--- src/rtl/viol_event_logger.sv ---
// viol_event_logger: watches timing-check notifier regs, counts violations per
//   source, and queues {source, timestamp} records for a consumer.
// Latency: a notifier toggle gives ev_valid 2 cycles later into an empty FIFO
//   (detect, enqueue).
// Backpressure: ev_valid/ev_ready handshake; a full FIFO drops the lowest
//   pending event each cycle and counts it in drop_cnt.
// Ports:
//   clock, reset           - single clock, synchronous active-high reset
//   notifier[NUM_CHK]      - any toggle on bit i is one violation on source i
//   clr_stats              - clears counters, sticky flags, drop count (not FIFO)
//   ev_valid/ev_ready      - FIFO head handshake; ev_src/ev_ts describe the head
//   viol_cnt, viol_sticky  - per-source saturating counts and seen flags
//   drop_cnt, fifo_level   - lost-event count and current FIFO occupancy
module viol_event_logger #(
  parameter int NUM_CHK = 4,
  parameter int TS_W    = 16,
  parameter int DEPTH   = 8,
  parameter int CNT_W   = 8,
  localparam int SRC_W  = (NUM_CHK > 1) ? $clog2(NUM_CHK) : 1,
  localparam int PTR_W  = (DEPTH > 1) ? $clog2(DEPTH) : 1,
  localparam int LVL_W  = $clog2(DEPTH) + 1
) (
  input  logic                     clock,
  input  logic                     reset,
  input  logic [NUM_CHK-1:0]       notifier,
  input  logic                     clr_stats,
  output logic                     ev_valid,
  input  logic                     ev_ready,
  output logic [SRC_W-1:0]         ev_src,
  output logic [TS_W-1:0]          ev_ts,
  output logic [NUM_CHK*CNT_W-1:0] viol_cnt,
  output logic [NUM_CHK-1:0]       viol_sticky,
  output logic [CNT_W-1:0]         drop_cnt,
  output logic [LVL_W-1:0]         fifo_level
);

  logic [NUM_CHK-1:0]    notif_q;
  logic [NUM_CHK-1:0]    ev;
  logic [NUM_CHK-1:0]    pending;
  logic [TS_W-1:0]       ts;
  logic [CNT_W-1:0]      cnt [NUM_CHK];

  logic [SRC_W+TS_W-1:0] mem [DEPTH];
  logic [PTR_W-1:0]      wr_ptr;
  logic [PTR_W-1:0]      rd_ptr;
  logic [PTR_W-1:0]      head_idx;

  logic [NUM_CHK-1:0]    sel_oh;
  logic [SRC_W-1:0]      sel_idx;
  logic [NUM_CHK-1:0]    consume;
  logic                  full;
  logic                  pop;
  logic                  push;
  logic                  drop;

  // Edge detect: any change against last cycle's value is a violation.
  assign ev = notifier ^ notif_q;

  // Lowest set bit of pending wins the single enqueue/drop slot.
  assign sel_oh = pending & (~pending + NUM_CHK'(1));

  always_comb begin
    sel_idx = '0;
    for (int i = NUM_CHK - 1; i >= 0; i--) begin
      if (pending[i]) sel_idx = SRC_W'(i);
    end
  end

  assign full     = (fifo_level == LVL_W'(DEPTH));
  assign ev_valid = (fifo_level != '0);
  assign pop      = ev_valid & ev_ready;
  // A pop in the same cycle frees the slot the push needs, so full is no obstacle.
  assign push     = (|pending) & (~full | pop);
  assign drop     = (|pending) & full & ~pop;
  assign consume  = (push | drop) ? sel_oh : '0;

  // When empty, present the entry just popped so the outputs do not wander.
  assign head_idx        = ev_valid ? rd_ptr : rd_ptr - PTR_W'(1);
  assign {ev_src, ev_ts} = mem[head_idx];

  // Storage carries no reset; only pointers and level define validity.
  always_ff @(posedge clock) begin
    if (push) mem[wr_ptr] <= {sel_idx, ts};
  end

  always_ff @(posedge clock) begin
    if (reset) begin
      notif_q    <= notifier;
      pending    <= '0;
      ts         <= '0;
      wr_ptr     <= '0;
      rd_ptr     <= '0;
      fifo_level <= '0;
    end else begin
      notif_q <= notifier;
      ts      <= ts + TS_W'(1);
      // A fresh event on a source being consumed this cycle re-arms it;
      // an event on an already-pending source simply merges.
      pending <= (pending & ~consume) | ev;
      if (push) wr_ptr <= wr_ptr + PTR_W'(1);
      if (pop)  rd_ptr <= rd_ptr + PTR_W'(1);
      case ({push, pop})
        2'b10:   fifo_level <= fifo_level + LVL_W'(1);
        2'b01:   fifo_level <= fifo_level - LVL_W'(1);
        default: fifo_level <= fifo_level;
      endcase
    end
  end

  // Statistics: clr_stats restarts counting but never loses a same-cycle event.
  always_ff @(posedge clock) begin
    if (reset) begin
      viol_sticky <= '0;
      drop_cnt    <= '0;
      for (int i = 0; i < NUM_CHK; i++) cnt[i] <= '0;
    end else begin
      for (int i = 0; i < NUM_CHK; i++) begin
        if (clr_stats) begin
          cnt[i]         <= ev[i] ? CNT_W'(1) : '0;
          viol_sticky[i] <= ev[i];
        end else if (ev[i]) begin
          viol_sticky[i] <= 1'b1;
          if (cnt[i] != '1) cnt[i] <= cnt[i] + CNT_W'(1);
        end
      end
      if (clr_stats) begin
        drop_cnt <= drop ? CNT_W'(1) : '0;
      end else if (drop && drop_cnt != '1) begin
        drop_cnt <= drop_cnt + CNT_W'(1);
      end
    end
  end

  for (genvar g = 0; g < NUM_CHK; g++) begin : g_cnt_pack
    assign viol_cnt[g*CNT_W +: CNT_W] = cnt[g];
  end

endmodule

--- config.mk ---
export PLATFORM = asap7
export DESIGN_NAME = viol_event_logger
export DESIGN_NICKNAME = d
export VERILOG_FILES = /design/src/rtl/viol_event_logger.sv
export SDC_FILE = /design/constraint.sdc
export NUM_CORES = 1
export LEC_CHECK = 0
export BUFFER_PORTS_ARGS = -buffer_cell BUFx3_ASAP7_75t_R
export CAP_MARGIN = 20
export CELL_PAD_IN_SITES_DETAIL_PLACEMENT = 1
export CELL_PAD_IN_SITES_GLOBAL_PLACEMENT = 2
export CORE_MARGIN = 0.5
export CORE_UTILIZATION = 37
export CORNER = TC
export CTS_CLUSTER_SIZE = 8
export DETAILED_ROUTE_END_ITERATION = 10
export GPL_TIMING_DRIVEN = 0
export HOLD_SLACK_MARGIN = 12.0
export PLACE_DENSITY_LB_ADDON = 0.1
export SLEW_MARGIN = 20
export SYNTH_ARGS = -nofsm -noshare
export SYNTH_HDL_FRONTEND = slang
export SYNTH_SLANG_ARGS = --single-unit
--- constraint.sdc ---
# times in ps, capacitances in fF
create_clock -name clock -period 310 [get_ports clock]
set_input_delay 15.5 -clock clock [delete_from_list [all_inputs] [get_ports clock]]
set_output_delay 15.5 -clock clock [all_outputs]
set_load 10 [all_outputs]
==> results of run 1 <==
==> report_power, final <==
group / switching, mW / internal [mW] / total (mW) / leakage (nW)
clock: 0.308 / 0.390 / 0.698 / 8.64
combinational: 1.60 / 1.33 / 2.94 / 115
sequential: 0.201 / 1.36 / 1.56 / 49.8
total: 2.11 / 3.09 / 5.20 / 174
==> layer usage <==
metal,GRT usage,part of all wire,up-vias
M1,-,-,4464
M2,0.236,0.42,6427
M3,0.217,0.51,330
M4,0.0212,0.044,69
M5,0.0203,0.019,0
M6,0,0,0
M7,0,0,-
==> cell type report <==
cell class | count | area (um^2) | share of cell area
timing repair buffer | 126 | 11.6 | 0.0634
buffer | 99 | 8.40 | 0.0459
clock inverter | 1 | 0.102 | 0.000557
sequential | 222 | 64.7 | 0.354
inverter | 106 | 4.72 | 0.0258
multi-input combinational | 777 | 82.7 | 0.452
tap | 152 | 4.43 | 0.0242
clock buffer | 41 | 6.40 | 0.0350
==> cell usage after synthesis, drive strengths merged (3+ instances only) <==
library cell,number,area [um^2]
BUF,103,7.71
NAND2,72,6.30
AO32,3,0.350
OR4,32,3.27
NOR2,29,2.54
AND2,124,10.9
AO21,66,5.77
OAI21,20,2.33
AND4,7,0.714
AO221,34,4.96
INV,106,4.65
OR3,33,2.89
XOR2,10,1.60
OR2,9,0.787
DFFHQN,222,64.7
AO22,3,0.394
OA211,44,5.13
OR5,5,0.583
OA21,39,3.98
AOI21,135,15.7
OA22,17,2.48
AND5,3,0.350
AOI22,15,2.19
XNOR2,22,3.53
AND3,46,4.04
==> per-stage QoR <==
step | utilization | hold WS [ps] | cell area [um^2] | worst slack (ps)
4_1_cts | 0.430 | 13.7 | 182 | -120
3_5_place_dp | 0.402 | 23.3 | 171 | -55.9
2_1_floorplan | - | 4.89 | 160 | -1.32
5_1_grt | 0.431 | 13.7 | 183 | -130
3_3_place_gp | 0.402 | 23.1 | 171 | -56.5
6_report | 0.431 | 20.2 | 183 | -111
==> worst max-delay path, cell delays in order, from the launching register on <==
cell and delay (ps):
DFFHQNx1_ASAP7_75t_R 69, BUFx2_ASAP7_75t_R 45, BUFx2_ASAP7_75t_R 47, BUFx2_ASAP7_75t_R 53
AOI22x1_ASAP7_75t_R 26, OA22x2_ASAP7_75t_R 37, BUFx6f_ASAP7_75t_R 24
==> how the worst min path moves through the flow <==
stage                     depth (start not counted)        start  slack, ps                     end
after global routing                              7     ev_ready         14  rd_ptr[0]$_SDFFE_PP0P_
final                                             7     ev_ready         20  rd_ptr[1]$_SDFFE_PP0P_
after CTS                                         7     ev_ready         14  rd_ptr[1]$_SDFFE_PP0P_
after floorplan                                   0  notifier[0]          5      notif_q[0]$_DFF_P_
after detailed placement                          1  notifier[0]         23      notif_q[0]$_DFF_P_
after global placement                            1  notifier[0]         23      notif_q[0]$_DFF_P_
==> cells by family after synthesis <==
kind of cell,Yosys count,share of synthesized area
simple gates,362,0.205
flops,222,0.406
xor+xnor,32,0.0322
compound gates,382,0.278
fa+ha+maj,1,0.00128
buf+inv,209,0.0775
==> flip-flops by register name (all words and copies together) (netlist names) <==
signal,flops
ts,16
drop_cnt,8
fifo_level,4
cnt,32
viol_sticky,4
rd_ptr,3
pending,4
notif_q,4
wr_ptr,3
mem,144
==> repair_timing <==
item / CTS / global route
endpoints found under the setup margin: 79 / 76
hold buffers: 38 / 0
pin swaps: 5 / 9
hold endpoints to repair: 36 / 0
resized for setup: 61 / 14
setup buffers: 11 / 5
==> impl_metrics.prom, run 1 <==
# TYPE chip_impl_metric gauge
chip_impl_info{name="status",value="finished, violations left"} 1
chip_impl_info{name="violations",value="negative setup slack"} 1
chip_impl_metric{name="worst_slew_margin_rel",unit=""} 0.689
chip_impl_metric{name="netlist_instances",unit=""} 1208
chip_impl_info{name="worst_setup_path_startpoint",value="rd_ptr[0]$_SDFFE_PP0P_"} 1
chip_impl_metric{name="global_route_wire_length_before_repair",unit="mm"} 6.07
chip_impl_metric{name="fin_nets",unit=""} 1375
chip_impl_metric{name="clock_skew",unit="ps"} 6.34
chip_impl_info{name="regToRegStartpoint",value="pending[3]$_SDFF_PP0_"} 1
chip_impl_metric{name="ioPinCount",unit=""} 75
chip_impl_info{name="setup_repair_after_global_routing_missed_its_margin",value="yes"} 1
chip_impl_metric{name="ys.warnings.count",unit=""} 1
chip_impl_metric{name="path_depth_of_the_worst_reg2reg_path",unit=""} 6
chip_impl_metric{name="synth_cell_type_count",unit=""} 38
chip_impl_metric{name="flow.area_growth_from_synthesis",unit="%"} 14.8
chip_impl_metric{name="cts_num_sinks",unit=""} 222
chip_impl_metric{name="die-width",unit="um"} 21.8
chip_impl_metric{name="synth-seq-cells",unit=""} 222
chip_impl_metric{name="min_period",unit="ps"} 421
chip_impl_info{name="final_common_cell",value="DFFHQNx1_ASAP7_75t_R"} 1
chip_impl_metric{name="clk-insertion-delay-late",unit="ps"} 95
chip_impl_metric{name="floorplan.core_area",unit="um^2"} 424
chip_impl_metric{name="min_period_over_period",unit=""} 1.36
chip_impl_metric{name="dp_hpwl",unit="mm"} 2.94
chip_impl_metric{name="total_power",unit="mW"} 5.20
chip_impl_metric{name="timing_worst_slew_pin_value",unit="ps"} 99.7
chip_impl_info{name="worst_hold_path_type",value="input pin to flip-flop"} 1
chip_impl_metric{name="routed-via-count",unit=""} 11290
chip_impl_metric{name="power.leakage",unit="nW"} 174
chip_impl_metric{name="grt_pass1_vias",unit=""} 10921
chip_impl_metric{name="synthArstFlopShare",unit=""} 0
chip_impl_metric{name="worstPathArrival",unit="ps"} 405
chip_impl_metric{name="grt.total_usage",unit=""} 0.102
chip_impl_metric{name="maxClockFrequency",unit="MHz"} 2380
chip_impl_metric{name="crit_path_max_fanout",unit=""} 10
chip_impl_metric{name="clkTransAtPathRegs",unit="ps"} 13
chip_impl_info{name="setup.worst_path.start_class",value="flip-flop"} 1
chip_impl_info{name="critical_path.reg2reg.endpoint",value="drop_cnt[3]$_SDFFE_PP0P_"} 1
chip_impl_metric{name="worst_ir_drop_vdd",unit="V"} 0.0258
chip_impl_metric{name="port_buffers",unit=""} 72
chip_impl_metric{name="route.detailed.vias_per_inst",unit=""} 7.41
chip_impl_info{name="worstSetupEndpoint",value="ev_ts[2]"} 1
chip_impl_metric{name="placement_rows",unit=""} 76
chip_impl_metric{name="maxCapViolCount",unit=""} 0
chip_impl_metric{name="avgRoutedWirePerCell",unit="um"} 2.61
chip_impl_metric{name="m3_length",unit="mm"} 2.04
chip_impl_metric{name="synthesis.area",unit="um^2"} 160
chip_impl_metric{name="fillCellCount",unit=""} 2679
chip_impl_metric{name="drc",unit=""} 0
chip_impl_metric{name="htree_levels",unit=""} 2
chip_impl_info{name="buffer_type_at_the_clock_tree_root",value="BUFx4_ASAP7_75t_R"} 1
chip_impl_metric{name="setup.reg_to_reg.worst_slack",unit="ps"} 10
chip_impl_metric{name="ant_nets",unit=""} 0
chip_impl_metric{name="initialDrtViolationCount",unit=""} 182
chip_impl_info{name="synth_flop_cell",value="DFFHQNx1_ASAP7_75t_R"} 1
chip_impl_metric{name="drive_gt1_frac",unit=""} 0.397
chip_impl_info{name="mostFrequentLayoutCells",value="222 x DFFHQNx1_ASAP7_75t_R, 135 x AOI21x1_ASAP7_75t_R, 123 x AND2x2_ASAP7_75t_R, 112 x BUFx2_ASAP7_75t_R, 103 x INVx1_ASAP7_75t_R"} 1
chip_impl_info{name="clock_tree_from_tritoncts",value="done"} 1
chip_impl_metric{name="fp.dieArea",unit="um^2"} 474
chip_impl_metric{name="synth_area_per_cell",unit="um^2"} 0.132
chip_impl_metric{name="synthesis.nets",unit=""} 1217
chip_impl_metric{name="cts_buffers",unit=""} 34
chip_impl_metric{name="share_of_synthesized_area_occupied_by_flip_flops_and_latches",unit=""} 0.406
chip_impl_metric{name="antennaDiodeCount",unit=""} 0
chip_impl_metric{name="routed_wl",unit="mm"} 3.98
chip_impl_metric{name="hold_viol",unit=""} 0
chip_impl_metric{name="m4RoutedLength",unit="um"} 177
chip_impl_metric{name="cts.path.max_buffers",unit=""} 3
chip_impl_info{name="path_class",value="flip-flop to primary output"} 1
chip_impl_metric{name="dp_cells",unit=""} 1432
chip_impl_metric{name="fin_setup_tns",unit="ps"} -1923
chip_impl_metric{name="grt_start_max_net_pins",unit=""} 20
chip_impl_metric{name="floorplan.initialDensity",unit=""} 0.376
chip_impl_metric{name="detailedRoute.firstPassIterationCount",unit=""} 4
chip_impl_metric{name="globalRouteOverflowTotal",unit=""} 0
chip_impl_metric{name="die_h",unit="um"} 21.8
chip_impl_metric{name="cell_count_final_fillers_out",unit=""} 1524
chip_impl_metric{name="timing.critical_path.required",unit="ps"} 295
chip_impl_metric{name="post-route-worst-setup-slack",unit="ps"} -111
chip_impl_metric{name="drt-m2-wl",unit="mm"} 1.69
chip_impl_info{name="setup.worst_path.end_class",value="primary output"} 1
chip_impl_metric{name="power_density",unit="mW/mm^2"} 28400
chip_impl_metric{name="count_of_final_max_slew_check_failures",unit=""} 0
chip_impl_metric{name="routabilityCongestion",unit=""} 0.554
chip_impl_metric{name="setup_violations",unit=""} 18
Note: power is estimated with default switching activity, not from simulation.
==> inputs of run 2 (changes only) <==
--- a/config.mk
+++ b/config.mk
@@ -14,8 +14,7 @@
 export CORNER = TC
 export CTS_CLUSTER_SIZE = 8
 export DETAILED_ROUTE_END_ITERATION = 10
-export GPL_TIMING_DRIVEN = 0
-export HOLD_SLACK_MARGIN = 12.0
+export HOLD_SLACK_MARGIN = 15.0
 export PLACE_DENSITY_LB_ADDON = 0.1
 export SLEW_MARGIN = 20
 export SYNTH_ARGS = -nofsm -noshare
==> impl_metrics.prom, run 2 (synthesized netlist as in run 1, its figures left out) <==
# TYPE chip_impl_metric gauge
chip_impl_metric{name="fp.dieArea",unit="um^2"} 474
chip_impl_metric{name="drc",unit=""} 0
chip_impl_metric{name="post-route-worst-setup-slack",unit="ps"} -113
chip_impl_metric{name="post_dp_cell_area",unit="um^2"} 171
chip_impl_metric{name="detailedRoute.firstPassIterationCount",unit=""} 4
chip_impl_metric{name="maxClockFrequency",unit="MHz"} 2370
chip_impl_metric{name="worst_slew_margin_rel",unit=""} 0.705
chip_impl_metric{name="routed-via-count",unit=""} 11433
chip_impl_metric{name="routabilityCongestion",unit=""} 0.533
chip_impl_metric{name="power.share.switching",unit=""} 0.401
chip_impl_metric{name="ioPinCount",unit=""} 75
chip_impl_metric{name="htree_levels",unit=""} 1
chip_impl_metric{name="grt.total_usage",unit=""} 0.101
chip_impl_metric{name="min_period",unit="ps"} 423
chip_impl_info{name="worst_setup_path_startpoint",value="fifo_level[1]$_SDFFE_PP0P_"} 1
chip_impl_metric{name="routed_wl",unit="mm"} 4.10
chip_impl_metric{name="timing.hold.ws",unit="ps"} 26.9
chip_impl_metric{name="die-width",unit="um"} 21.8
chip_impl_metric{name="placement_rows",unit=""} 76
chip_impl_metric{name="grt_pass1_vias",unit=""} 10816
chip_impl_info{name="buffer_type_at_the_clock_tree_root",value="BUFx4_ASAP7_75t_R"} 1
chip_impl_metric{name="clock_skew",unit="ps"} 8.53
chip_impl_metric{name="clk-insertion-delay-late",unit="ps"} 104
chip_impl_metric{name="worstPathArrival",unit="ps"} 407
chip_impl_metric{name="min_period_over_period",unit=""} 1.36
chip_impl_metric{name="route.detailed.vias_per_inst",unit=""} 7.60
chip_impl_metric{name="dp_hpwl",unit="mm"} 2.69
chip_impl_metric{name="ant_nets",unit=""} 0
chip_impl_metric{name="dp_cells",unit=""} 1413
chip_impl_metric{name="flow.area_growth_from_synthesis",unit="%"} 15.1
chip_impl_metric{name="drive_gt1_frac",unit=""} 0.390
chip_impl_metric{name="initialDrtViolationCount",unit=""} 255
chip_impl_info{name="clock_tree_from_tritoncts",value="done"} 1
chip_impl_info{name="mostFrequentLayoutCells",value="222 x DFFHQNx1_ASAP7_75t_R, 135 x AOI21x1_ASAP7_75t_R, 122 x AND2x2_ASAP7_75t_R, 120 x BUFx3_ASAP7_75t_R, 104 x INVx1_ASAP7_75t_R"} 1
chip_impl_info{name="layout_top_registers",value="mem x144, cnt x32, ts x16"} 1
chip_impl_info{name="setup_repair_after_global_routing_missed_its_margin",value="yes"} 1
chip_impl_metric{name="cts_buffers",unit=""} 31
chip_impl_metric{name="hold_viol",unit=""} 0
chip_impl_metric{name="port_buffers",unit=""} 74
chip_impl_metric{name="stdcell_area",unit="um^2"} 184
chip_impl_metric{name="setup_violations",unit=""} 19
chip_impl_metric{name="crit_path_max_fanout",unit=""} 31
chip_impl_metric{name="power.leakage",unit="nW"} 177
chip_impl_metric{name="worst_ir_drop_vdd",unit="V"} 0.0208
chip_impl_info{name="violations",value="negative setup slack"} 1
chip_impl_info{name="regToRegStartpoint",value="fifo_level[1]$_SDFFE_PP0P_"} 1
chip_impl_metric{name="floorplan.core_area",unit="um^2"} 424
chip_impl_metric{name="antennaDiodeCount",unit=""} 0
chip_impl_metric{name="avgRoutedWirePerCell",unit="um"} 2.73
chip_impl_metric{name="p_int",unit="mW"} 3.10
chip_impl_metric{name="cts_num_sinks",unit=""} 222
chip_impl_metric{name="largest_register_ff_count",unit=""} 144
chip_impl_metric{name="cts.path.max_buffers",unit=""} 3
chip_impl_metric{name="timing_worst_slew_pin_value",unit="ps"} 94.3
chip_impl_metric{name="netSwitchingPower",unit="mW"} 2.08
chip_impl_info{name="worst_hold_path_type",value="input pin to flip-flop"} 1
chip_impl_metric{name="timing.critical_path.required",unit="ps"} 295
chip_impl_metric{name="seq_power_share",unit=""} 0.304
chip_impl_info{name="max_flop_register",value="mem"} 1
chip_impl_info{name="hold_path_startpoint",value="reset"} 1
chip_impl_metric{name="clock_power_share",unit=""} 0.120
chip_impl_info{name="setup.worst_path.end_class",value="primary output"} 1
chip_impl_metric{name="cell_count_final_fillers_out",unit=""} 1504
chip_impl_metric{name="count_of_final_max_slew_check_failures",unit=""} 0
chip_impl_metric{name="comb_power_share",unit=""} 0.576
chip_impl_info{name="status",value="finished, violations left"} 1
chip_impl_metric{name="maxCapViolCount",unit=""} 0
chip_impl_metric{name="floorplan.initialDensity",unit=""} 0.376
chip_impl_info{name="setup.worst_path.start_class",value="flip-flop"} 1
chip_impl_metric{name="grt_start_max_net_pins",unit=""} 35
chip_impl_metric{name="die_h",unit="um"} 21.8
chip_impl_metric{name="power_density",unit="mW/mm^2"} 28200
chip_impl_metric{name="fin_util",unit=""} 0.433
chip_impl_info{name="final_common_cell",value="DFFHQNx1_ASAP7_75t_R"} 1
chip_impl_metric{name="globalRouteOverflowTotal",unit=""} 0
chip_impl_metric{name="fin_nets",unit=""} 1361
chip_impl_metric{name="clkTransAtPathRegs",unit="ps"} 15
chip_impl_metric{name="fin_setup_tns",unit="ps"} -1933
chip_impl_info{name="path_class",value="flip-flop to primary output"} 1
chip_impl_metric{name="global_route_wire_length_before_repair",unit="mm"} 6.05
-- run 2: critical path, cell delays in order (launching register included) --
cell,delay [ps]
DFFHQNx1_ASAP7_75t_R,56
AND4x2_ASAP7_75t_R,47
XNOR2x2_ASAP7_75t_R,52
BUFx12f_ASAP7_75t_R,27
OA211x2_ASAP7_75t_R,45
OA22x2_ASAP7_75t_R,31
BUFx6f_ASAP7_75t_R,25
-- run 2: worst paths after layout --
kind                                               to  slack (ps)  cells past startpoint
worst max-delay path                         ev_ts[3]        -113                      6
worst min-delay path            pending[2]$_SDFF_PP0_          27                      8
worst max register to register    mem[3][7]$_DFFE_PP_           8                      9
worst min register to register    mem[1][6]$_DFFE_PP_          52                      1
-- run 2: per-layer routing --
metal,part of all wire,GRT usage,routed length [um],vias up
M6,0,0,0,0
M1,-,-,-,4430
M3,0.49,0.210,2020,417
M5,0.015,0.0153,61,0
M4,0.059,0.0191,243,73
M7,0,0,0,-
M2,0.43,0.245,1770,6513
-- run 2: cell type report --
type / instances / area [um^2]
Inverter: 106 / 4.71
Tap cell: 152 / 4.43
Sequential cell: 222 / 64.7
Timing Repair Buffer: 214 / 21.4
Multi-Input combinational cell: 777 / 83.1
Clock buffer: 33 / 5.35
Fill cell: 2631 / 241
-- run 2: per-stage QoR --
| stage | setup WS (ps) | power, mW |
|---|---|---|
| 6_report | -113 | 5.17 |
| 5_1_grt | -130 | 5.35 |
| 4_1_cts | -114 | 5.08 |
| 3_5_place_dp | -11.4 | 4.33 |
| 3_3_place_gp | -10.1 | 4.33 |
| 2_1_floorplan | -1.32 | 3.76 |
-- run 2: power groups by stage --
stage / clock network [mW] / registers [mW] / logic, mW
2_1_floorplan: 0 / 1.57 / 2.19
3_3_place_gp: 0 / 1.60 / 2.73
3_5_place_dp: 0 / 1.60 / 2.73
4_1_cts: 0.632 / 1.57 / 2.88
5_1_grt: 0.665 / 1.59 / 3.09
6_report: 0.621 / 1.57 / 2.98
-- run 2: timing repair --
| action | 4_1_cts | 5_1_grt |
|---|---|---|
| resized for setup | 28 | 41 |
| setup endpoints to repair | 19 | 70 |
| hold endpoints to repair | 69 | 2 |
| setup buffers | 4 | 4 |
| pin swaps | 3 | 17 |
| gates cloned | 0 | 5 |
| hold buffers | 44 | 2 |
